This run uses the ASAP7 PDK with modified .lib files. The gates' delay, capacitance and power values were changed, so the results differ from those of the original ASAP7. The other PDK files (.lef, .gds, wire RC) are unchanged.

**config.mk**
```make
export PLATFORM = asap7
export DESIGN_NAME = tenkey_scan
export DESIGN_NICKNAME = d
export VERILOG_FILES = /design/src/rtl/tenkey_pkg.sv /design/src/rtl/tenkey_debounce.sv /design/src/rtl/tenkey_scan.sv
export SDC_FILE = /design/constraint.sdc
export NUM_CORES = 1
export LEC_CHECK = 0
export BC_NLDM_LIB_FILES = /design/modified/asap7sc7p5t_AO_RVT_FF_nldm_211120.lib /design/modified/asap7sc7p5t_INVBUF_RVT_FF_nldm_220122.lib /design/modified/asap7sc7p5t_OA_RVT_FF_nldm_211120.lib /design/modified/asap7sc7p5t_SIMPLE_RVT_FF_nldm_211120.lib /design/modified/asap7sc7p5t_SEQ_RVT_FF_nldm_220123.lib
export BUFFER_PORTS_ARGS = -buffer_cell BUFx4_ASAP7_75t_R
export CAP_MARGIN = 20
export CORE_MARGIN = 2.5
export CORE_UTILIZATION = 35
export CORNER = BC
export CTS_CLUSTER_DIAMETER = 25
export CTS_CLUSTER_SIZE = 16
export DETAILED_ROUTE_END_ITERATION = 6
export GPL_TIMING_DRIVEN = 1
export PLACE_DENSITY = 0.54
export SLEW_MARGIN = 20
export SYNTH_ARGS = -nofsm -noshare
export SYNTH_HDL_FRONTEND = slang
export SYNTH_HIERARCHICAL = 1
export SYNTH_MINIMUM_KEEP_SIZE = 0
export SYNTH_SLANG_ARGS = --single-unit
```
**constraint.sdc**
```tcl
# times in ps, capacitances in fF
create_clock -name clk -period 1040 [get_ports clk]
set_input_delay 104 -clock clk [delete_from_list [all_inputs] [get_ports clk]]
set_output_delay 104 -clock clk [all_outputs]
set_load 2 [all_outputs]
```
**src/rtl/tenkey_pkg.sv**
```systemverilog
// Shared key codes, keypad layout and code-to-one-hot helper for the tenkey scanner.
package tenkey_pkg;

  typedef enum logic [3:0] {
    KEY_0    = 4'd0,
    KEY_1    = 4'd1,
    KEY_2    = 4'd2,
    KEY_3    = 4'd3,
    KEY_4    = 4'd4,
    KEY_5    = 4'd5,
    KEY_6    = 4'd6,
    KEY_7    = 4'd7,
    KEY_8    = 4'd8,
    KEY_9    = 4'd9,
    KEY_STAR = 4'd10,
    KEY_HASH = 4'd11,
    KEY_NONE = 4'd15
  } key_code_t;

  localparam int NUM_KEYS = 12;

  // Entry index is row*3 + col, columns numbered left to right.
  localparam key_code_t KEY_LAYOUT [NUM_KEYS] = '{
    KEY_1, KEY_2, KEY_3,
    KEY_4, KEY_5, KEY_6,
    KEY_7, KEY_8, KEY_9,
    KEY_STAR, KEY_0, KEY_HASH
  };

  function automatic logic [9:0] keyToOneHot(input key_code_t k);
    logic [9:0] oh;
    oh = '0;
    for (int i = 0; i < 10; i++) begin
      oh[i] = (4'(k) == 4'(i));
    end
    return oh;
  endfunction

endpackage

```
**src/rtl/tenkey_debounce.sv**
```systemverilog
// Accepts a scan code only after DEBOUNCE consecutive identical completed scans.
module tenkey_debounce
  import tenkey_pkg::*;
#(
  parameter int DEBOUNCE = 4
) (
  input  logic      clk,
  input  logic      reset,
  input  logic      i_scanDone,
  input  key_code_t i_code,
  output key_code_t o_accepted
);

  localparam int CW = $clog2(DEBOUNCE + 1);

  key_code_t r_candidate;
  key_code_t r_accepted;
  logic [CW-1:0] r_count;
  key_code_t w_candNext;
  logic [CW-1:0] w_countNext;

  always_comb begin
    w_candNext  = r_candidate;
    w_countNext = r_count;
    if (i_scanDone) begin
      if (i_code == r_candidate) begin
        w_countNext = (r_count == CW'(DEBOUNCE)) ? r_count : r_count + 1'b1;
      end else begin
        w_candNext  = i_code;
        w_countNext = CW'(1);
      end
    end
  end

  // Acceptance uses the post-update count so DEBOUNCE=1 accepts on the first scan.
  always_ff @(posedge clk or posedge reset) begin
    if (reset) begin
      r_candidate <= KEY_NONE;
      r_count     <= '0;
      r_accepted  <= KEY_NONE;
    end else begin
      r_candidate <= w_candNext;
      r_count     <= w_countNext;
      if (i_scanDone && (w_countNext == CW'(DEBOUNCE))) begin
        r_accepted <= w_candNext;
      end
    end
  end

  assign o_accepted = r_accepted;

endmodule

```
**src/rtl/tenkey_scan.sv**
```systemverilog
// 4x3 keypad scanner producing debounced one-hot tenkey[9:0] and close ('#').
// Define TENKEY_SCAN_SYNC_EN to pass row through a 2-flop synchronizer.
module tenkey_scan
  import tenkey_pkg::*;
#(
  parameter int SCAN_DIV = 1000,
  parameter int DEBOUNCE = 4
) (
  input  logic       clk,
  input  logic       reset,
  input  logic [3:0] row,
  output logic [2:0] col,
  output logic [9:0] tenkey,
  output logic       close
);

  localparam int TW = (SCAN_DIV > 1) ? $clog2(SCAN_DIV) : 1;

  logic [TW-1:0] r_timer;
  logic [1:0]    r_colIdx;
  logic [11:0]   r_snap;
  logic [9:0]    r_tenkey;
  logic          r_close;
  logic [11:0]   w_snapNext;
  logic [3:0]    w_row;
  logic          w_sample;
  logic          w_scanDone;
  key_code_t     w_hit;
  key_code_t     w_scanCode;
  key_code_t     w_accepted;

`ifdef TENKEY_SCAN_SYNC_EN
  logic [3:0] r_rowMeta;
  logic [3:0] r_rowSync;

  always_ff @(posedge clk or posedge reset) begin
    if (reset) begin
      r_rowMeta <= 4'b1111;
      r_rowSync <= 4'b1111;
    end else begin
      r_rowMeta <= row;
      r_rowSync <= r_rowMeta;
    end
  end

  assign w_row = r_rowSync;
`else
  assign w_row = row;
`endif

  assign w_sample   = (r_timer == TW'(SCAN_DIV - 1));
  assign w_scanDone = w_sample && (r_colIdx == 2'd2);
  assign col        = ~(3'b001 << r_colIdx);

  // Decode from the snapshot as it will be after this sample, so the code is
  // ready in the same cycle the last column is captured.
  always_comb begin
    w_snapNext = r_snap;
    if (w_sample) begin
      for (int r = 0; r < 4; r++) begin
        w_snapNext[4'(r * 3) + {2'b00, r_colIdx}] = ~w_row[r];
      end
    end
    w_hit = KEY_NONE;
    for (int i = 0; i < NUM_KEYS; i++) begin
      if (w_snapNext[i]) w_hit = KEY_LAYOUT[i];
    end
    w_scanCode = ($countones(w_snapNext) == 1) ? w_hit : KEY_NONE;
  end

  always_ff @(posedge clk or posedge reset) begin
    if (reset) begin
      r_timer  <= '0;
      r_colIdx <= 2'd0;
      r_snap   <= '0;
    end else begin
      r_snap <= w_snapNext;
      if (w_sample) begin
        r_timer  <= '0;
        r_colIdx <= (r_colIdx == 2'd2) ? 2'd0 : r_colIdx + 2'd1;
      end else begin
        r_timer <= r_timer + 1'b1;
      end
    end
  end

  tenkey_debounce #(
    .DEBOUNCE(DEBOUNCE)
  ) u_debounce (
    .clk       (clk),
    .reset     (reset),
    .i_scanDone(w_scanDone),
    .i_code    (w_scanCode),
    .o_accepted(w_accepted)
  );

  always_ff @(posedge clk or posedge reset) begin
    if (reset) begin
      r_tenkey <= '0;
      r_close  <= 1'b0;
    end else begin
      r_tenkey <= keyToOneHot(w_accepted);
      r_close  <= (w_accepted == KEY_HASH);
    end
  end

  assign tenkey = r_tenkey;
  assign close  = r_close;

endmodule

```
**asap7_excerpts/config.mk**
```make
# From asap7/config.mk (excerpt)
# A value set with ?= is a default, which the design's own settings replace.
export DONT_USE_CELLS          = *x1p*_ASAP7* *xp*_ASAP7*
export DONT_USE_CELLS          += SDF* ICG*
export MIN_ROUTING_LAYER       ?= M2
export MIN_CLK_ROUTING_LAYER   ?= M4
export MAX_ROUTING_LAYER       ?= M7
```
**asap7_excerpts/tech.lef**
```lef
# From asap7/lef/asap7_tech_1x_201209.lef (excerpt)
LAYER M1
  TYPE ROUTING ;
  DIRECTION VERTICAL ;
  PITCH 0.036 ;
  WIDTH 0.018 ;
END M1
LAYER M2
  TYPE ROUTING ;
  DIRECTION HORIZONTAL ;
  WIDTH 0.018 ;
  PITCH 0.045 0.036 ;
END M2
LAYER M3
  TYPE ROUTING ;
  DIRECTION VERTICAL ;
  PITCH 0.036 ;
  WIDTH 0.018 ;
END M3
LAYER M4
  TYPE ROUTING ;
  DIRECTION HORIZONTAL ;
  PITCH 0.048 ;
  WIDTH 0.024 ;
END M4
LAYER M5
  TYPE ROUTING ;
  DIRECTION VERTICAL ;
  PITCH 0.048 ;
  WIDTH 0.024 ;
END M5
LAYER M6
  TYPE ROUTING ;
  DIRECTION HORIZONTAL ;
  PITCH 0.064 ;
  WIDTH 0.032 ;
END M6
LAYER M7
  TYPE ROUTING ;
  DIRECTION VERTICAL ;
  PITCH 0.064 ;
  WIDTH 0.032 ;
  TYPE ROUTING ;
  DIRECTION VERTICAL ;
END M7
# From asap7/lef/asap7sc7p5t_28_R_1x_220121a.lef (excerpt)
SITE asap7sc7p5t
  CLASS CORE ;
  SIZE 0.054 BY 0.270 ;
END asap7sc7p5t
```
**asap7_excerpts/setRC.tcl**
```tcl
# From asap7/setRC.tcl (excerpt)
# Resistance in kohm and capacitance in fF, per um of wire. Final timing uses extracted values instead.
set_layer_rc -layer M2 -resistance 4.62311E-02 -capacitance 1.84542E-01
set_layer_rc -layer M3 -resistance 3.63251E-02 -capacitance 1.53955E-01
set_layer_rc -layer M4 -resistance 2.03083E-02 -capacitance 1.89434E-01
set_layer_rc -layer M5 -resistance 1.93005E-02 -capacitance 1.71593E-01
set_layer_rc -layer M6 -resistance 1.18619E-02 -capacitance 1.76146E-01
set_layer_rc -layer M7 -resistance 1.25311E-02 -capacitance 1.47030E-01
set_wire_rc -signal -resistance 3.23151E-02 -capacitance 1.73323E-01
set_wire_rc -clock -resistance 5.13971E-02 -capacitance 1.44549E-01
```
**asap7_excerpts/modified/cells.lib**
```liberty
/* Modified .lib (not the original ASAP7 values) */
/* An excerpt, not the whole library; the values are the modified ones that the flow read. It holds,
   for a selection of cell families, the type with the most instances after synthesis of the first
   run. It also covers part of the worst setup path after layout of the first run. Some of that
   path's arcs have their delay table, with only the index points near the path's slews and loads.
   Of an arc's conditions, only those that set its delay on the path are kept. The other tables are
   samples, cut to their first index points. Units and nominal conditions, the same in each file,
   are given once. Other cells, attributes and tables are omitted. */
/* /design/modified/asap7sc7p5t_AO_RVT_FF_nldm_211120.lib (modified) */
library (asap7sc7p5t_AO_RVT_FF_nldm_211120) {
  delay_model : table_lookup;
  capacitive_load_unit (1,ff);
  leakage_power_unit : "1pW";
  time_unit : "1ps";
  voltage_unit : "1V";
  nom_voltage : 0.77;
  lu_table_template (delay_template_7x7_x1) {
    variable_1 : input_net_transition;
    variable_2 : total_output_net_capacitance;
  }
  power_lut_template (power_template_7x7_x1) {
    variable_1 : input_transition_time;
    variable_2 : total_output_net_capacitance;
  }
  cell (AO21x1_ASAP7_75t_R) {
    area : 0.08748;
    leakage_power () {
      value : 47.5688;
    }
    pin (Y) {
      direction : output;
      function : "(A1 * A2) + (B)";
      timing () {
        related_pin : "B";
        timing_sense : positive_unate;
        timing_type : combinational;
        when : "(!A1 * A2)";
        cell_fall (delay_template_7x7_x1) {
          index_1 ("5, 10, 20, 40");
          index_2 ("0.72, 1.44, 2.88");
          values ( \
            "14.6862, 16.8255, 20.5421", \
            "15.7787, 17.9197, 21.6253", \
            "17.8255, 19.9878, 23.7157", \
            "20.9862, 23.2311, 27.0357" \
          );
        }
      }
      internal_power () {
        related_pin : "B";
        when : "(!A1 * !A2)";
        rise_power (power_template_7x7_x1) {
          index_1 ("5, 10, 20");
          index_2 ("0.72, 1.44, 2.88");
          values ( \
            "0.139511, 0.146074, 0.151766", \
            "0.132812, 0.138212, 0.144104", \
            "0.12889, 0.133785, 0.140007" \
          );
        }
      }
    }
    pin (A1) {
      direction : input;
      capacitance : 0.620008;
    }
    pin (A2) {
      direction : input;
      capacitance : 0.634173;
    }
    pin (B) {
      direction : input;
      capacitance : 0.634463;
    }
  }
}
/* /design/modified/asap7sc7p5t_INVBUF_RVT_FF_nldm_220122.lib (modified) */
library (asap7sc7p5t_INVBUF_RVT_FF_nldm_211120) {
  lu_table_template (delay_template_7x7_x1) {
    variable_1 : input_net_transition;
    variable_2 : total_output_net_capacitance;
  }
  power_lut_template (power_template_7x7_x1) {
    variable_1 : input_transition_time;
    variable_2 : total_output_net_capacitance;
  }
  cell (BUFx2_ASAP7_75t_R) {
    area : 0.0729;
    leakage_power () {
      value : 71.3225;
    }
    pin (Y) {
      direction : output;
      function : "A";
      timing () {
        related_pin : "A";
        timing_sense : positive_unate;
        timing_type : combinational;
        cell_rise (delay_template_7x7_x1) {
          index_1 ("5, 10");
          index_2 ("1.44, 2.88, 5.76");
          values ( \
            "17.0679, 20.1439, 25.5984", \
            "19.1188, 22.1869, 27.6447" \
          );
        }
      }
    }
    pin (A) {
      direction : input;
      capacitance : 0.444322;
    }
  }
  cell (INVx1_ASAP7_75t_R) {
    area : 0.04374;
    leakage_power () {
      value : 15.0035;
    }
    pin (Y) {
      direction : output;
      function : "!A";
      timing () {
        related_pin : "A";
        timing_sense : negative_unate;
        timing_type : combinational;
        cell_rise (delay_template_7x7_x1) {
          index_1 ("10, 20, 40, 80, 160");
          index_2 ("2.88, 5.76");
          values ( \
            "16.1129, 25.8404", \
            "20.5751, 30.3077", \
            "27.4441, 39.179", \
            "36.9421, 52.7402", \
            "49.9951, 71.5515" \
          );
        }
      }
      internal_power () {
        related_pin : "A";
        rise_power (power_template_7x7_x1) {
          index_1 ("5, 10");
          index_2 ("0.72, 1.44, 2.88");
          values ( \
            "0.160797, 0.165606, 0.169552", \
            "0.15482, 0.157715, 0.160644" \
          );
        }
      }
    }
    pin (A) {
      direction : input;
      capacitance : 0.60167;
    }
  }
}
/* /design/modified/asap7sc7p5t_OA_RVT_FF_nldm_211120.lib (modified) */
library (asap7sc7p5t_OA_RVT_FF_nldm_211120) {
  lu_table_template (delay_template_7x7_x1) {
    variable_1 : input_net_transition;
    variable_2 : total_output_net_capacitance;
  }
  cell (OA21x2_ASAP7_75t_R) {
    area : 0.10206;
    leakage_power () {
      value : 54.4608;
    }
    pin (Y) {
      direction : output;
      function : "(A1 * B) + (A2 * B)";
    }
    pin (A1) {
      direction : input;
      capacitance : 0.667826;
    }
    pin (A2) {
      direction : input;
      capacitance : 0.700369;
    }
    pin (B) {
      direction : input;
      capacitance : 0.687227;
    }
  }
  cell (OA221x2_ASAP7_75t_R) {
    area : 0.23328;
    pin (Y) {
      direction : output;
      function : "(A1 * B1 * C) + (A1 * B2 * C) + (A2 * B1 * C) + (A2 * B2 * C)";
      timing () {
        related_pin : "A2";
        timing_sense : positive_unate;
        timing_type : combinational;
        when : "(!A1 * B1 * B2 * C)";
        cell_fall (delay_template_7x7_x1) {
          index_1 ("10, 20");
          index_2 ("1.44, 2.88, 5.76");
          values ( \
            "33.2933, 36.6453, 41.9899", \
            "36.6871, 40.0291, 45.4114" \
          );
        }
      }
    }
    pin (A1) {
      direction : input;
      capacitance : 1.03874;
    }
    pin (A2) {
      direction : input;
      capacitance : 1.10701;
    }
    pin (B1) {
      direction : input;
      capacitance : 1.01814;
    }
    pin (B2) {
      direction : input;
      capacitance : 1.0897;
    }
    pin (C) {
      direction : input;
      capacitance : 1.06445;
    }
  }
}
/* /design/modified/asap7sc7p5t_SIMPLE_RVT_FF_nldm_211120.lib (modified) */
library (asap7sc7p5t_SIMPLE_RVT_FF_nldm_250407) {
  lu_table_template (delay_template_7x7) {
    variable_1 : input_net_transition;
    variable_2 : total_output_net_capacitance;
  }
  cell (AND3x1_ASAP7_75t_R) {
    area : 0.08748;
    cell_leakage_power : 56.7444;
    leakage_power () {
      value : 56.7444;
    }
    pin (Y) {
      direction : output;
      function : "(A * B * C)";
    }
    pin (A) {
      direction : input;
      capacitance : 0.601056;
    }
    pin (B) {
      direction : input;
      capacitance : 0.563451;
    }
    pin (C) {
      direction : input;
      capacitance : 0.593784;
    }
  }
  cell (AND4x1_ASAP7_75t_R) {
    area : 0.10206;
    pin (Y) {
      direction : output;
      function : "(A * B * C * D)";
      timing () {
        related_pin : "D";
        timing_sense : positive_unate;
        timing_type : combinational;
        cell_fall (delay_template_7x7) {
          index_1 ("10, 20, 40");
          index_2 ("0.72, 1.44, 2.88");
          values ( \
            "21.7011, 24.8689, 30.5821", \
            "26.554, 29.7486, 35.4502", \
            "33.432, 36.7592, 42.5851" \
          );
        }
      }
    }
    pin (A) {
      direction : input;
      capacitance : 0.604983;
    }
    pin (B) {
      direction : input;
      capacitance : 0.56475;
    }
    pin (C) {
      direction : input;
      capacitance : 0.563142;
    }
    pin (D) {
      direction : input;
      capacitance : 0.579652;
    }
  }
  cell (FAx1_ASAP7_75t_R) {
    area : 0.20412;
    cell_leakage_power : 119.253;
    leakage_power () {
      value : 119.253;
    }
    pin (CON) {
      direction : output;
      function : "(!A * !B) + (!A * !CI) + (!B * !CI)";
    }
    pin (SN) {
      direction : output;
      function : "(A * B * !CI) + (A * !B * CI) + (!A * B * CI) + (!A * !B * !CI)";
      timing () {
        related_pin : "B";
        timing_sense : positive_unate;
        timing_type : combinational;
        when : "(!A * CI)";
        cell_fall (delay_template_7x7) {
          index_1 ("20, 40, 80");
          index_2 ("0.72, 1.44");
          values ( \
            "50.5888, 66.0086", \
            "59.8785, 75.9882", \
            "73.4262, 92.0355" \
          );
        }
      }
    }
    pin (A) {
      direction : input;
      capacitance : 1.75722;
    }
    pin (B) {
      direction : input;
      capacitance : 1.9281;
    }
    pin (CI) {
      direction : input;
      capacitance : 1.42011;
    }
  }
  cell (NAND2x1_ASAP7_75t_R) {
    area : 0.08748;
    cell_leakage_power : 35.7812;
    leakage_power () {
      value : 35.7812;
    }
    pin (Y) {
      direction : output;
      function : "(!A) + (!B)";
      timing () {
        related_pin : "A";
        timing_sense : negative_unate;
        timing_type : combinational;
        cell_rise (delay_template_7x7) {
          index_1 ("5, 10");
          index_2 ("0.72, 1.44");
          values ( \
            "10.0039, 12.5868", \
            "12.1182, 14.7166" \
          );
        }
      }
    }
    pin (A) {
      direction : input;
      capacitance : 1.11135;
    }
    pin (B) {
      direction : input;
      capacitance : 1.11297;
    }
  }
  cell (NOR2x1_ASAP7_75t_R) {
    area : 0.08748;
    cell_leakage_power : 25.6888;
    leakage_power () {
      value : 25.6888;
    }
    pin (Y) {
      direction : output;
      function : "(!A * !B)";
      timing () {
        related_pin : "A";
        timing_sense : negative_unate;
        timing_type : combinational;
        cell_rise (delay_template_7x7) {
          index_1 ("5, 10");
          index_2 ("0.72, 1.44, 2.88");
          values ( \
            "6.79579, 8.68784, 12.3885", \
            "8.01646, 9.9689, 13.688" \
          );
        }
      }
    }
    pin (A) {
      direction : input;
      capacitance : 1.06765;
    }
    pin (B) {
      direction : input;
      capacitance : 1.08211;
    }
  }
  cell (OR3x1_ASAP7_75t_R) {
    area : 0.08748;
    cell_leakage_power : 60.4296;
    leakage_power () {
      value : 60.4296;
    }
    pin (Y) {
      direction : output;
      function : "(A) + (B) + (C)";
    }
    pin (A) {
      direction : input;
      capacitance : 0.588326;
    }
    pin (B) {
      direction : input;
      capacitance : 0.551868;
    }
    pin (C) {
      direction : input;
      capacitance : 0.581641;
    }
  }
  cell (OR4x1_ASAP7_75t_R) {
    area : 0.10206;
    pin (Y) {
      direction : output;
      function : "(A) + (B) + (C) + (D)";
      timing () {
        related_pin : "C";
        timing_sense : positive_unate;
        timing_type : combinational;
        cell_fall (delay_template_7x7) {
          index_1 ("10, 20");
          index_2 ("1.44, 2.88");
          values ( \
            "34.5282, 40.1798", \
            "36.6443, 42.2963" \
          );
        }
      }
    }
    pin (A) {
      direction : input;
      capacitance : 0.591237;
    }
    pin (B) {
      direction : input;
      capacitance : 0.552281;
    }
    pin (C) {
      direction : input;
      capacitance : 0.551101;
    }
    pin (D) {
      direction : input;
      capacitance : 0.567399;
    }
  }
  cell (TIEHIx1_ASAP7_75t_R) {
    area : 0.04374;
    cell_leakage_power : 0.648635;
    leakage_power () {
      value : 0.648635;
    }
    pin (H) {
      direction : output;
      function : "1";
    }
  }
  cell (XNOR2x1_ASAP7_75t_R) {
    area : 0.17496;
    cell_leakage_power : 67.8344;
    leakage_power () {
      value : 67.8344;
    }
    pin (Y) {
      direction : output;
      function : "(A * B) + (!A * !B)";
    }
    pin (A) {
      direction : input;
      capacitance : 1.81572;
    }
    pin (B) {
      direction : input;
      capacitance : 1.83518;
    }
  }
  cell (XOR2x1_ASAP7_75t_R) {
    area : 0.17496;
    pin (Y) {
      direction : output;
      function : "(A * !B) + (!A * B)";
      timing () {
        related_pin : "B";
        timing_sense : positive_unate;
        timing_type : combinational;
        when : "!A";
        cell_fall (delay_template_7x7) {
          index_1 ("5, 10, 20");
          index_2 ("0.72, 1.44");
          values ( \
            "22.5454, 24.6044", \
            "24.5993, 26.6376", \
            "28.9629, 30.9739" \
          );
        }
      }
    }
    pin (A) {
      direction : input;
      capacitance : 1.83649;
    }
    pin (B) {
      direction : input;
      capacitance : 1.83267;
    }
  }
}
/* /design/modified/asap7sc7p5t_SEQ_RVT_FF_nldm_220123.lib (modified) */
library (asap7sc7p5t_SEQ_RVT_FF_nldm_220123) {
  lu_table_template (delay_template_7x7) {
    variable_1 : input_net_transition;
    variable_2 : total_output_net_capacitance;
  }
  power_lut_template (passive_power_template_7x1) {
    variable_1 : input_transition_time;
  }
  cell (DFFASRHQNx1_ASAP7_75t_R) {
    area : 0.37908;
    leakage_power () {
      value : 141.097;
    }
    pin (QN) {
      direction : output;
      function : "IQN";
      timing () {
        related_pin : "CLK";
        timing_sense : non_unate;
        timing_type : rising_edge;
        cell_fall (delay_template_7x7) {
          index_1 ("20, 40");
          index_2 ("2.88, 5.76");
          values ( \
            "48.0332, 57.0862", \
            "51.9225, 60.9829" \
          );
        }
      }
    }
    pin (CLK) {
      direction : input;
      capacitance : 0.417616;
      internal_power () {
        when : "(!D * !RESETN * !SETN * !QN)";
        rise_power (passive_power_template_7x1) {
          index_1 ("5, 10");
          values ( \
            "0.317775, 0.313177" \
          );
        }
      }
    }
    pin (D) {
      direction : input;
      capacitance : 0.517446;
    }
    pin (RESETN) {
      direction : input;
      capacitance : 0.666414;
    }
    pin (SETN) {
      direction : input;
      capacitance : 0.966502;
    }
    ff (IQN,IQNN) {
      clear : "!SETN";
      clocked_on : "CLK";
      next_state : "!D";
      preset : "!RESETN";
    }
  }
}
```
Results with the modified .lib:
# Word level (Yosys, flattened, before mapping)
# Cells that the tools add are included.
# totals
inputBits,6
ff_bits,46
elab_cells,95
output_inout_bits,14
# classes
shifts,1
add_sub_neg,17
n_reduce_logical,7
bitwise_logic,5
muxes,33
n_lt_le_gt_ge,8
n_eq_ne,16
# op_table
op,n
2-to-1 mux 4 bit,15
bitwise mux 12 bit,4
== test 4 x 3 -> 1 bit (second input constant),4
adder 1 x 1 -> 2 bit,6
demux 1 bit (select 4 bit),3
== test 4 bit (second input constant),3
2-to-1 mux 12 bit,1
adder 10 x 1 -> 10 bit (second input constant),1
== test 10 bit (second input constant),1
less-than comparator 4 x 5 -> 1 bit (second input constant),2
2-to-1 mux 10 bit,1
adder 2 x 2 -> 3 bit,3
2-to-1 mux 3 bit,3
== test 4 x 2 -> 1 bit (second input constant),2
greater-or-equal comparator 4 x 1 -> 1 bit (second input constant),2
== test 3 bit (second input constant),2
logical AND 1 bit,6
adder 4 x 3 -> 5 bit,1
== test 5 x 1 -> 1 bit (second input constant),1
less-than comparator 2 x 5 -> 1 bit (second input constant),1
less-than comparator 3 x 5 -> 1 bit (second input constant),1
adder 3 x 2 -> 4 bit (first input constant),1
adder 3 x 3 -> 4 bit,1
adder 4 x 2 -> 4 bit (first input constant),1
other kinds (15),21

# Longest topological paths before layout
# Gate-level depths: netlist of the first run.
# depth
depth_word,27
ltp_mapped,23
depth_no_buf,20

# By module
# The synthesis of the first run kept the hierarchy.
# by_module_without_submodules
module,cells_per_inst,n_inst,area_per_inst_um2
tenkey_scan,217,1,30.166
tenkey_debounce,64,1,9.769

# Worst setup path before layout of the first run
# No wires, ideal clock.
# synth_timing
kind,register -> register
startpoint,register r_timer[0]
endpoint,"register u_debounce.r_accepted[0], in the netlist u_debounce/o_accepted[0]"
setup_ps,5.2
setup_slack_ps,293.2
arrival_ps,741.6
n_path_buf,3
required_ps,1034.8
path_stages_with_launch,24
path_cell_list,DFFASRHQNx1 OR3x1 BUFx6f OR5x1 BUFx6f BUFx3 OA21x2 AO21x1 INVx1 FAx1 FAx1 INVx1 OR2x2 AOI22x1 OR3x1 XNOR2x1 AND3x1 OR4x1 OR2x2 XOR2x1 AND4x1 OA221x2 OR2x2 OA21x2
# synth_between
word_cells_on_any_way,35
# synth_lines
item,line,text
"start, declared",tenkey_scan.sv:19,logic [TW-1:0] r_timer;
"start signal, assigned",tenkey_scan.sv:82,r_timer <= r_timer + 1'b1;
== test 10 bit *,tenkey_scan.sv:51,assign w_sample = (r_timer == TW'(SCAN_DIV - 1));
2-to-1 mux 12 bit *,tenkey_scan.sv:59,if (w_sample) begin
named net w_snapNext[7],tenkey_scan.sv:24,logic [11:0] w_snapNext;
adder 1 x 1 -> 2 bit (implied by the code) or 2-to-1 mux 4 bit (tied branches),"tenkey_scan.sv:68, tenkey_scan.sv:66",
adder 2 x 2 -> 3 bit (implied by the code) or 2-to-1 mux 4 bit (tied branches),"tenkey_scan.sv:68, tenkey_scan.sv:66",
adder 3 x 3 -> 4 bit (implied by the code) or 2-to-1 mux 4 bit (tied branches),"tenkey_scan.sv:68, tenkey_scan.sv:66",
adder 4 x 3 -> 5 bit (implied by the code) or 2-to-1 mux 4 bit (tied branches),"tenkey_scan.sv:68, tenkey_scan.sv:66",
== test 5 x 1 -> 1 bit or 2-to-1 mux 4 bit (tied branches),"tenkey_scan.sv:68, tenkey_scan.sv:66",
2-to-1 mux 4 bit *,tenkey_scan.sv:68,w_scanCode = ($countones(w_snapNext) == 1) ? w_hit : KEY_NONE;
named net w_scanCode[1],tenkey_scan.sv:29,key_code_t w_scanCode;
== test 4 bit *,tenkey_debounce.sv:26,if (i_code == r_candidate) begin
2-to-1 mux 3 bit,tenkey_debounce.sv:26,
2-to-1 mux 3 bit,tenkey_debounce.sv:25,if (i_scanDone) begin
== test 3 bit,tenkey_debounce.sv:44,if (i_scanDone && (w_countNext == CW'(DEBOUNCE))) begin
logical AND 1 bit,tenkey_debounce.sv:44,
"end signal, assigned",tenkey_debounce.sv:45,r_accepted <= w_candNext;
"end, declared",tenkey_debounce.sv:17,key_code_t r_accepted;
# Mark *: on every way through the listed nets, which the timed path passes. The rest lies on a longest branch.
# A chain may end at the register's enable or synchronous reset.

# Worst setup path after layout of the first run
# layout_timing
startpoint,register r_timer[0]
endpoint,"register u_debounce.r_accepted[0], in the netlist u_debounce/o_accepted[0]"
# layout_between
elab_chain_len,20
word_cells_on_any_way,35
# layout_lines
item,line
== test 10 bit *,tenkey_scan.sv:51
2-to-1 mux 12 bit *,tenkey_scan.sv:59
named net w_snapNext[0],tenkey_scan.sv:24
branches (longest 12 deep; another with adder 4 x 3 -> 5 bit),-
2-to-1 mux 4 bit *,tenkey_scan.sv:68
named net w_scanCode[1],tenkey_scan.sv:29
== test 4 bit *,tenkey_debounce.sv:26
2-to-1 mux 3 bit,tenkey_debounce.sv:26
2-to-1 mux 3 bit,tenkey_debounce.sv:25
== test 3 bit,tenkey_debounce.sv:44
logical AND 1 bit,tenkey_debounce.sv:44
# Mark *: on every way through the listed nets, which the timed path passes.

# Use of the excerpt's cells after synthesis of the first run
# synth_cells_by_type
lib_cell,n,total_area_um2
DFFASRHQNx1,46,17.438
INVx1,39,1.706
AO21x1,18,1.575
NOR2x1,17,1.487
AND3x1,16,1.400
OA21x2,14,1.429
NAND2x1,14,1.225
OR3x1,10,0.875
AND4x1,8,0.816
BUFx2,8,0.583
XNOR2x1,5,0.875
XOR2x1,4,0.700
OR4x1,4,0.408
FAx1,3,0.612
TIEHIx1,2,0.087
OA221x2,1,0.233
types not in the excerpt (24),72,8.486
total,281,39.935

# Slew, load and delay along the final worst setup path of the first run
# Extracted parasitics: loads include the wires, and delays are computed at the effective capacitance, not at the whole load.
# layout_launch
kind,register -> register
launch_clock_arrival_ps,56.7
# layout_arcs
lib_cell,pins,edges,input_wire_delay_ps,in_slew_ps,fanout,load_fF,arc_delay_ps
DFFASRHQNx1,CLK to QN,rise to fall,0.0,25.5,5,4.57,54.2
OR3x1,A to Y,fall to fall,0.3,34.7,8,6.17,48.5
OR5x1,D to Y,fall to fall,0.8,44.1,16,14.94,89.4
OA21x2,A1 to Y,fall to fall,5.1,104.8,1,0.74,35.8
AO21x1,B to Y,fall to fall,0.1,10.1,3,2.84,21.3
INVx1,A to Y,fall to rise,0.4,17.5,3,3.11,20.1
FAx1,A to SN,rise to fall,0.2,28.7,1,1.97,80.3
FAx1,B to SN,fall to fall,0.1,72.2,2,1.26,84.2
INVx1,A to Y,fall to rise,0.1,59.4,5,3.58,35.2
OR2x2,B to Y,rise to rise,0.2,45.3,1,1.27,26.5
AOI22x1,B2 to Y,rise to fall,0.1,10.0,1,0.70,8.7
OR3x1,A to Y,fall to fall,0.1,19.3,1,1.91,30.9
XNOR2x1,B to Y,fall to fall,0.2,17.8,4,3.82,33.7
AND3x1,C to Y,fall to fall,0.3,34.4,1,0.61,29.5
OR4x1,C to Y,fall to fall,0.0,10.0,3,2.05,36.8
OR2x2,A to Y,fall to fall,0.2,20.6,3,4.41,29.6
XOR2x1,B to Y,fall to fall,0.2,19.2,1,0.63,28.4
AND4x1,D to Y,fall to fall,0.0,17.5,1,1.36,28.1
OA221x2,A2 to Y,fall to fall,0.2,15.3,5,3.99,40.3
OR2x2,B to Y,fall to fall,0.4,20.4,1,0.78,23.7
OA21x2,B to Y,fall to fall,0.1,7.9,1,0.65,14.6
# layout_capture
arrival_ps,865.7
required_ps,1095.1
setup_slack_ps,229.4

Results with the modified .lib:
==> flow_summary.json, run 1 <==
{
  "slew_headroom": 0.636,
  "coreArea_um2": 109,
  "vias": 2530,
  "reg2reg_depth": 20,
  "die_w_um": 15.7,
  "io_buffers": 19,
  "grt_pass1_vias": 2288,
  "fin_tns_setup_ps": 0,
  "drive_above_1_share": 0.234,
  "synth-main-ff-cell": "DFFASRHQNx1",
  "ant_nets": 0,
  "switching_share": 0.242,
  "stdcell_area_um2": 46.2,
  "path_class": "flip-flop to flip-flop",
  "fin_ws_ps": 229,
  "holdWs_ps": 37.3,
  "root_buffer": "BUFx4",
  "hold_class": "flip-flop to flip-flop",
  "cp_data_required_time_ps": 1095,
  "grt_max_degree": 36,
  "clock_sinks": 46,
  "diodes": 0,
  "htree_levels": 2,
  "whs_endpoint": "r_timer[0]",
  "holdPathStages": 0,
  "synth_cell_types": 40,
  "clock.fmax_mhz": 1230,
  "post-route-util": 0.423,
  "fin_crit_ps": 811,
  "clk_pin_slew_ps": 26,
  "die_y_um": 15.7,
  "status": "finished, final reports clean",
  "clockBufferDepth": 2,
  "dpl-instance-area_um2": 44.7,
  "timing.rr.start": "r_timer[0]",
  "async_reset_ff_frac": 1.00,
  "cellLeakagePower_nw": 16.2,
  "ctsResizeCount": 0,
  "drc": 0,
  "grt_pass1_wl_mm": 1.14,
  "cp_max_fo": 16,
  "dp_slack_ps": 234,
  "worst_pin_slew_ps": 117,
  "power_switching_mw": 0.0241,
  "setup_viol": 0,
  "numCtsBuffers": 5,
  "synth_cells": 281,
  "place_congestion": 0.522,
  "overflow": 0,
  "wl_per_cell_um": 1.71,
  "clk_latency_ps": 57,
  "period_share": 0.779,
  "dr.first_iter.drc_count": 37,
  "maxSlewViolCount": 0,
  "grt_usage": 0.0354,
  "cts_setup_buffers": 0,
  "internal_power_mw": 0.0755,
  "core.rowCount": 38,
  "powerDensity_nw_per_um2": 2160,
  "synth_seq_cells": 46,
  "wl_um": 706,
  "syn-cell-area_um2": 39.9,
  "start_util": 0.366,
  "holdBufCountCts": 0,
  "finClkSkew_ps": 3.28,
  "rsz0062_at_grt": "false",
  "cts_tree": "done",
  "finalHoldViolations": 0,
  "comb_power_share": 0.038,
  "ios": 20,
  "syn_area_per_cell_um2": 0.142,
  "seqPwrFrac": 0.406,
  "yosysSeqAreaShare": 0.437,
  "ys_warn_count": 33,
  "place_hpwl_um": 548,
  "vias_per_cell": 6.11,
  "final_net_count": 346,
  "die_area_um2": 246,
  "min_from": "r_timer[0]",
  "r2r_slack_ps": 229,
  "syn_to_final_growth_pct": 15.6,
  "clkPwrFrac": 0.557,
  "firstDrtPassIters": 4,
  "start_kind": "flip-flop",
  "cp-end-kind": "flip-flop",
  "vdd_ir_drop_max_mv": 0.838,
  "drv_cap": 0,
  "r2r-end": "u_debounce/o_accepted[0]",
  "critPathArrivalTime_ps": 866
}
## power by group through the flow
| stage | clock [mW] | sequential [mW] | combinational [mW] |
|---|---|---|---|
| 6_report | 0.0555 | 0.0404 | 0.00375 |
| 5_1_grt | 0.0587 | 0.0404 | 0.00414 |
| 4_1_cts | 0.0571 | 0.0404 | 0.00376 |
| 3_5_place_dp | 0 | 0.0418 | 0.00376 |
| 3_3_place_gp | 0 | 0.0418 | 0.00374 |
| 2_1_floorplan | 0 | 0.0418 | 0.00240 |
## logic make-up after synthesis
| logic type | count (synthesis) | share of synthesized area |
|---|---|---|
| simple gates | 96 | 0.230 |
| compound gates | 60 | 0.166 |
| buf+inv | 59 | 0.0858 |
| flops | 46 | 0.437 |
| xor+xnor | 15 | 0.0635 |
| fa+ha+maj | 3 | 0.0153 |
| other cells | 2 | 0.00219 |
## metrics by stage
step | power (mW) | instances
5_1_grt | 0.103 | 414
2_1_floorplan | 0.0442 | 325
4_1_cts | 0.101 | 414
3_5_place_dp | 0.0456 | 406
3_3_place_gp | 0.0455 | 406
6_report | 0.0997 | 414
## worst max-delay path by stage
stage                          start                       end  slack, ps  depth (start not counted)
after CTS                 r_timer[0]  u_debounce/o_accepted[1]        229                         20
after floorplan           r_timer[0]  u_debounce/o_accepted[0]        293                         23
after detailed placement  r_timer[0]  u_debounce/o_accepted[1]        234                         20
final                     r_timer[0]  u_debounce/o_accepted[0]        229                         20
after global placement    r_timer[0]  u_debounce/o_accepted[1]        240                         20
after global routing      r_timer[0]  u_debounce/o_accepted[1]        198                         20
## cell type report
class / count / area (µm²)
repair buffers: 20 / 2.03
inverters: 44 / 2.00
well taps: 76 / 2.22
clock inverters: 1 / 0.117
fillers: 574 / 63.0
flip-flops and latches: 46 / 17.4
clock buffers: 7 / 1.39
multi-input cells: 174 / 19.0
tie cells: 46 / 2.01
## layout by cell type, fill, tap and decap left out, drive strengths merged
cell type  synthesis  layout
DFFASRHQN         46      46
TIEHI              2      46
INV               44      45
BUF               15      27
AO21              18      18
NOR2              18      18
AND3              16      16
NAND2             16      16
OA21              14      14
OR3               13      13
XNOR2             10      10
OAI21              8       8
AND4               8       8
AND2               7       7
OR2                6       6
XOR2               5       5
AOI21              4       4
OR4                4       4
OA211              4       4
AO22               3       3
FA                 3       3
OR5                2       2
NOR3               2       2
AND5               2       2
NAND3              2       2
AO32               2       2
AO221              2       2
OA22               1       1
OA33               1       1
AOI22              1       1
AOI211             1       1
OA221              1       1
## sequential cells by signal, summed over array words and instances (netlist names)
signal	cells
r_snap	12
r_timer	10
tenkey	10
u_debounce/o_accepted	4
u_debounce/r_candidate	4
u_debounce/r_count	3
r_colIdx	2
close	1
## critical path, cell delays in order (launching register included)
cell         delay [ps]
DFFASRHQNx1          54
OR3x1                48
OR5x1                89
OA21x2               36
AO21x1               21
INVx1                20
FAx1                 80
FAx1                 84
INVx1                35
OR2x2                26
AOI22x1               9
OR3x1                31
XNOR2x1              34
AND3x1               30
OR4x1                37
OR2x2                30
XOR2x1               28
AND4x1               28
OA221x2              40
OR2x2                24
OA21x2               15
## metal layers
metal  wire (µm)  GRT usage
M7             0          0
M6             0          0
M5            25     0.0130
M4            42    0.00859
M3           348     0.0701
M2           290     0.0800
## Yosys cell counts (all sizes together) (2+ instances only)
library cell / instances / area [µm²]
AND2: 7 / 0.612
AND3: 16 / 1.40
AND4: 8 / 0.816
AND5: 2 / 0.233
AO21: 18 / 1.57
AO22: 3 / 0.394
AO221: 2 / 0.292
AO32: 2 / 0.233
AOI21: 4 / 0.467
BUF: 15 / 1.43
DFFASRHQN: 46 / 17.4
FA: 3 / 0.612
INV: 44 / 2.00
NAND2: 16 / 1.52
NAND3: 2 / 0.321
NOR2: 18 / 1.63
NOR3: 2 / 0.321
OA21: 14 / 1.43
OA211: 4 / 0.467
OAI21: 8 / 0.933
OR2: 6 / 0.525
OR3: 13 / 1.18
OR4: 4 / 0.408
OR5: 2 / 0.233
TIEHI: 2 / 0.0875
XNOR2: 10 / 1.68
XOR2: 5 / 0.860
No activity file was read; power rests on OpenSTA's default activity.
==> inputs of run 2 (changes only) <==
- ABC_AREA: default -> 1
- PLACE_DENSITY: 0.54 -> 0.56
- clock period: 1040 -> 720 ps (I/O delays scaled with it)
Results with the modified .lib:
==> run 2 against run 1 <==
  * Area after synthesis up 9.7%
  * Critical endpoint is now u_debounce/r_count[1]
  * Global-route usage down 0.14 points
  * Die area up 6.6%
  * Largest power group unchanged
  * Final cell count up 15%
  * Sequential power up 45%
  * Register-to-register slack worse by 160 ps
  * Clock-buffer cell count unchanged
  * First-iteration DRC count down 41%
  * Utilization down 0.097 points
  * Critical path depth up 5
  * Cell area up 9.8%
==> flow_summary.json, run 2 <==
{
  "status": "finished, final reports clean",
  "period_share": 0.897,
  "final_cell_mix": "INVx1, NOR2x1, DFFASRHQNx1, TIEHIx1, AOI21x1",
  "wl_um": 694,
  "cp_max_fo": 6,
  "die_area_um2": 262,
  "cp-end-kind": "flip-flop",
  "start_util": 0.365,
  "dpl-instance-area_um2": 49.2,
  "async_reset_ff_frac": 1.00,
  "finClkSkew_ps": 3.02,
  "grt_pass1_vias": 2499,
  "die_y_um": 16.2,
  "ant_nets": 0,
  "slew_headroom": 0.706,
  "cts_tree": "done",
  "vias": 2633,
  "drv_cap": 0,
  "ios": 20,
  "worst_pin_slew_ps": 93.9,
  "synth-main-ff-cell": "DFFASRHQNx1",
  "ys_warn_count": 33,
  "firstDrtPassIters": 2,
  "syn_to_final_growth_pct": 15.7,
  "critPathBufInv": 7,
  "seqPwrFrac": 0.456,
  "cp_slowest_stage_delay_ps": 89,
  "setup_viol": 0,
  "synth_top_area_cell": "DFFASRHQNx1",
  "start_kind": "flip-flop",
  "ctsResizeCount": 0,
  "reg2reg_depth": 25,
  "core.rowCount": 40,
  "clk_latency_ps": 56,
  "place_congestion": 0.540,
  "syn_area_per_cell_um2": 0.133,
  "dpl.cell_count": 466,
  "finalNonFillerCells": 476,
  "switching_share": 0.261,
  "whs_endpoint": "r_timer[0]",
  "grt_max_degree": 36,
  "clock_sinks": 46,
  "yosysSeqAreaShare": 0.398,
  "critPathTopFamily": "simple AND/OR/NAND/NOR gates",
  "coreArea_um2": 120,
  "cp_data_required_time_ps": 764,
  "comb_power_share": 0.068,
  "maxSlewViolCount": 0,
  "grt_pass1_wl_mm": 1.17,
  "synth_cells": 330,
  "htree_levels": 2,
  "clk_pin_slew_ps": 23,
  "overflow": 0,
  "dr.first_iter.drc_count": 22,
  "final_net_count": 404,
  "cts_setup_buffers": 0,
  "drc": 0,
  "drive_above_1_share": 0.217,
  "critPathArrivalTime_ps": 690,
  "synth_common_cells": "INVx1, NOR2x1, DFFASRHQNx1",
  "fin_tns_setup_ps": 0,
  "min_from": "r_timer[0]",
  "vias_per_cell": 5.53,
  "synth_seq_cells": 46,
  "root_buffer": "BUFx4",
  "vdd_ir_drop_max_mv": 1.20,
  "grt_usage": 0.0340,
  "power_switching_mw": 0.0335,
  "ys_top_cells_by_area": "DFFASRHQNx1, NOR2x1, AOI21x1",
  "internal_power_mw": 0.0946,
  "stdcell_area_um2": 50.7,
  "rsz0062_at_grt": "false",
  "holdBufCountCts": 0,
  "r2r-end": "u_debounce/r_count[1]",
  "path_class": "flip-flop to flip-flop",
  "wl_per_cell_um": 1.46,
  "powerDensity_nw_per_um2": 2530,
  "numCtsBuffers": 5,
  "clkPwrFrac": 0.476,
  "cellLeakagePower_nw": 16.8,
  "timing.rr.start": "r_colIdx[1]",
  "largest_register": "r_snap",
  "syn-cell-area_um2": 43.8,
  "clockBufferDepth": 2,
  "holdPathStages": 0,
  "io_buffers": 19,
  "clock.fmax_mhz": 1550,
  "finalHoldViolations": 0,
  "r2r_slack_ps": 74,
  "fin_crit_ps": 646,
  "hold_class": "flip-flop to flip-flop",
  "diodes": 0,
  "die_w_um": 16.2,
  "cpMaxStageDelayCell": "FAx1",
  "cp_common_cell": "NOR2x1",
  "synth_top_area_share": 0.398,
  "synth_cell_types": 37,
  "place_hpwl_um": 562,
  "largest_reg_flops": 12
}
==> run 2: cell count changes in the layout (fill, tap and decap cells not counted), sizes merged, moves of 8 or more <==
cell	delta
NOR2	+53
INV	+30
AOI21	+24
OR3	-12
XNOR2	-9
NAND2	+8
OA21	-8
==> run 2: power by group through the flow <==
stage | clock, mW | combinational, mW | sequential [mW]
floorplan | 0 | 0.00638 | 0.0604
global placement | 0 | 0.00802 | 0.0605
detailed placement | 0 | 0.00803 | 0.0604
CTS | 0.0629 | 0.00804 | 0.0585
global route | 0.0656 | 0.00950 | 0.0584
finish | 0.0609 | 0.00877 | 0.0584
==> run 2: stage by stage <==
stage               total power, mW  setup WS [ps]  hold slack, ps   util
global route                  0.133           42.2            38.3  0.422
finish                        0.128           74.4            37.0  0.422
CTS                           0.129           68.8            37.1  0.419
detailed placement           0.0685           73.8            38.6  0.410
floorplan                    0.0668           63.7            36.5      -
global placement             0.0685           84.2            38.0  0.410
==> run 2: cell type report <==
cell class,instances,area [µm²]
Fill cell,606,69.4
Multi-Input combinational cell,198,21.6
Sequential cell,46,17.4
Inverter,74,3.66
Timing Repair Buffer,24,2.58
Tap cell,80,2.33
Tie cell,46,2.01
Clock buffer,7,1.02
Clock inverter,1,0.0729
==> run 2: per-layer routing <==
metal  share of wire  vias up  wire [µm]  global-route usage
M5             0.030        0         21              0.0112
M2              0.43     1454        296              0.0772
M6                 0        0          0                   0
M3              0.49       87        341              0.0670
M4             0.048       18         33             0.00967
M1                 -     1074          -                   -
M7                 0        -          0                   0
==> run 2: cells by family (layout without fill, tap and decap cells) <==
family | count (synthesis) | after routing | share of synthesized area
and+or+nand+nor | 122 | 122 | 0.285
buffers and inverters | 84 | 106 | 0.107
AOI/OAI and AO/OA | 68 | 68 | 0.175
DFF | 46 | 46 | 0.398
xor gates and xnor gates | 5 | 5 | 0.0186
adders and majority gates | 3 | 3 | 0.0140
other | 2 | 46 | 0.00200
==> run 2: worst register-to-register path: cells and delay by family (launching register included) <==
| family | cells | stage delay (ps) |
|---|---|---|
| compound gates | 4 | 67 |
| fa+ha+maj | 2 | 173 |
| buf+inv | 7 | 152 |
| flops | 1 | 62 |
| simple gates | 12 | 179 |
==> run 2: how the worst max path moves through the flow <==
stage	startpoint	endpoint	slack, ps	cells past startpoint
2_1_floorplan	r_timer[3]	u_debounce/r_count[1]	64	27
6_report	r_colIdx[1]	u_debounce/r_count[1]	74	25
3_5_place_dp	r_timer[5]	u_debounce/r_count[1]	74	27
4_1_cts	r_timer[5]	u_debounce/r_count[1]	69	27
3_3_place_gp	r_colIdx[1]	u_debounce/r_count[1]	84	25
5_1_grt	r_timer[5]	u_debounce/r_count[1]	42	27
==> inputs of run 3 (changes only) <==
- ABC_AREA: 1 -> 0
- TNS_END_PERCENT: default -> 100
Results with the modified .lib:
==> run 3 against run 2 <==
  * Worst hold slack improved by 8.1 ps
  * Non-clock buffer count increased by 22
  * Total power increased by 0.47%
  * Combinational power decreased by 38%
  * Sequential share of layout area increased by 1.5 points
  * Critical path depth decreased by 2
  * Maximum frequency decreased by 8.6%
  * Via count increased by 0.42%
  * Final cell count decreased by 7.6%
  * First-iteration DRC count increased by 9.1%
  * Register-to-register slack got worse by 61 ps
  * Die area decreased by 6.2%
  * Critical endpoint is now u_debounce/o_accepted[0]
  * Largest power group unchanged
==> flow_summary.json, run 3 (synthesis gave the netlist of run 1 again) <==
{
  "status": "finished, final reports clean",
  "ant_nets": 0,
  "reg2reg_depth": 23,
  "path_class": "flip-flop to flip-flop",
  "rsz0062_at_grt": "true",
  "largest_reg_flops": 12,
  "hold_class": "primary input to async pin",
  "grt_pass1_vias": 2355,
  "overflow": 0,
  "crit_chain": "OR3x2 -> OR5x1 -> BUFx6f -> OA21x2 -> AO21x2 -> INVx3 -> FAx1 -> FAx1 -> INVx1 -> BUFx3 -> NAND2x1 -> AOI22x1 -> OR3x1 -> XNOR2x1 -> BUFx3 -> AO21x1 -> OA21x2 -> OR3x2 -> XOR2x1 -> AND4x1 -> OA221x2 -> OR2x2 -> OA21x2",
  "setup_viol": 0,
  "clockBufferDepth": 2,
  "place_hpwl_um": 571,
  "cp_common_cell": "OA21x2",
  "cp_slowest_stage_delay_ps": 73,
  "holdBufCountCts": 0,
  "clock.fmax_mhz": 1420,
  "vias": 2644,
  "clock_sinks": 46,
  "syn_to_final_growth_pct": 21.8,
  "coreArea_um2": 109,
  "place_congestion": 0.519,
  "drv_cap": 0,
  "wl_per_cell_um": 1.70,
  "cp_data_required_time_ps": 776,
  "maxSlewViolCount": 0,
  "cpMaxStageDelayCell": "FAx1",
  "drc": 0,
  "largest_register": "r_snap",
  "r2r_slack_ps": 14,
  "dpl-instance-area_um2": 46.2,
  "timing.rr.start": "r_timer[5]",
  "dp_slack_ps": -19.1,
  "die_w_um": 15.7,
  "critPathBufInv": 5,
  "grt_usage": 0.0376,
  "diodes": 0,
  "critPathArrivalTime_ps": 762,
  "drive_above_1_share": 0.319,
  "final_cell_mix": "DFFASRHQNx1, TIEHIx1, INVx1, BUFx4, BUFx3",
  "die_area_um2": 246,
  "post-route-util": 0.446,
  "firstDrtPassIters": 4,
  "fin_ws_ps": 13.7,
  "stdcell_area_um2": 48.6,
  "core.rowCount": 38,
  "r2r-end": "u_debounce/o_accepted[0]",
  "clk_pin_slew_ps": 26,
  "slew_headroom": 0.704,
  "fin_tns_setup_ps": 0,
  "ios": 20,
  "io_buffers": 19,
  "fin_crit_ps": 706,
  "cp-end-kind": "flip-flop",
  "cts_tree": "done",
  "fill_cells": 562,
  "finalNonFillerCells": 440,
  "critPathTopFamily": "simple AND/OR/NAND/NOR gates",
  "cellLeakagePower_nw": 19.4,
  "root_buffer": "BUFx4",
  "die_y_um": 15.7,
  "dr.first_iter.drc_count": 24,
  "dpl.cell_count": 420,
  "vdd_ir_drop_max_mv": 1.16,
  "vias_per_cell": 6.01,
  "finClkSkew_ps": 3.57,
  "finalHoldViolations": 0,
  "htree_levels": 2,
  "start_kind": "flip-flop",
  "final_net_count": 372,
  "powerDensity_nw_per_um2": 2650,
  "grt_max_degree": 36,
  "cp_max_fo": 5,
  "clk_latency_ps": 58,
  "worst_pin_slew_ps": 94.9,
  "grt_pass1_wl_mm": 1.21,
  "wl_um": 748,
  "period_share": 0.981,
  "start_util": 0.366,
  "numCtsBuffers": 5
}
## run 3: worst max path at each step
stage                     startpoint                       end  slack [ps]  cells after the start
final                     r_timer[5]  u_debounce/o_accepted[0]          14                     23
after global routing      r_timer[5]  u_debounce/o_accepted[0]         -14                     22
after CTS                 r_timer[2]  u_debounce/o_accepted[0]         0.3                     22
after detailed placement  r_timer[6]  u_debounce/o_accepted[0]         -19                     21
after global placement    r_timer[7]     u_debounce/r_count[1]         -15                     19
after floorplan           r_timer[5]  u_debounce/o_accepted[3]        -0.2                     23
## run 3: final cells by class
class	count	area, µm²	area share
clock inverter	2	0.190	0.00390
multi-input combinational	174	19.3	0.397
sequential	46	17.4	0.359
tie	46	2.01	0.0414
timing repair buffer	46	4.46	0.0917
inverter	44	2.08	0.0429
clock buffer	6	0.948	0.0195
tap	76	2.22	0.0456
## run 3: routing by layer
layer | vias to the layer above | part of all wire | routed length (µm) | global-route usage
M1 | 1030 | - | - | -
M2 | 1496 | 0.41 | 303 | 0.0857
M3 | 102 | 0.49 | 370 | 0.0734
M4 | 14 | 0.079 | 59 | 0.0140
M5 | 2 | 0.019 | 14 | 0.00939
M6 | 0 | 0 | 0 | 0
M7 | - | 0 | 0 | 0
## run 3: through the flow
step / hold WS [ps] / power, mW
floorplan: 37.4 / 0.0639
global placement: 49.5 / 0.0658
detailed placement: 49.9 / 0.0658
CTS: 36.7 / 0.130
global route: 44.9 / 0.133
finish: 45.1 / 0.129
## run 3: report_power, final
group / internal, mW / switching (mW)
Sequential: 0.0584 / 0
Clock: 0.0338 / 0.0311
Combinational: 0.00111 / 0.00434
Total: 0.0933 / 0.0354
## run 3: timing repair
item,4_1_cts,5_1_grt
cloned,0,1
pin swaps,8,15
gates resized for setup,4,6
setup buffers,6,5
endpoints found under the setup margin,6,6
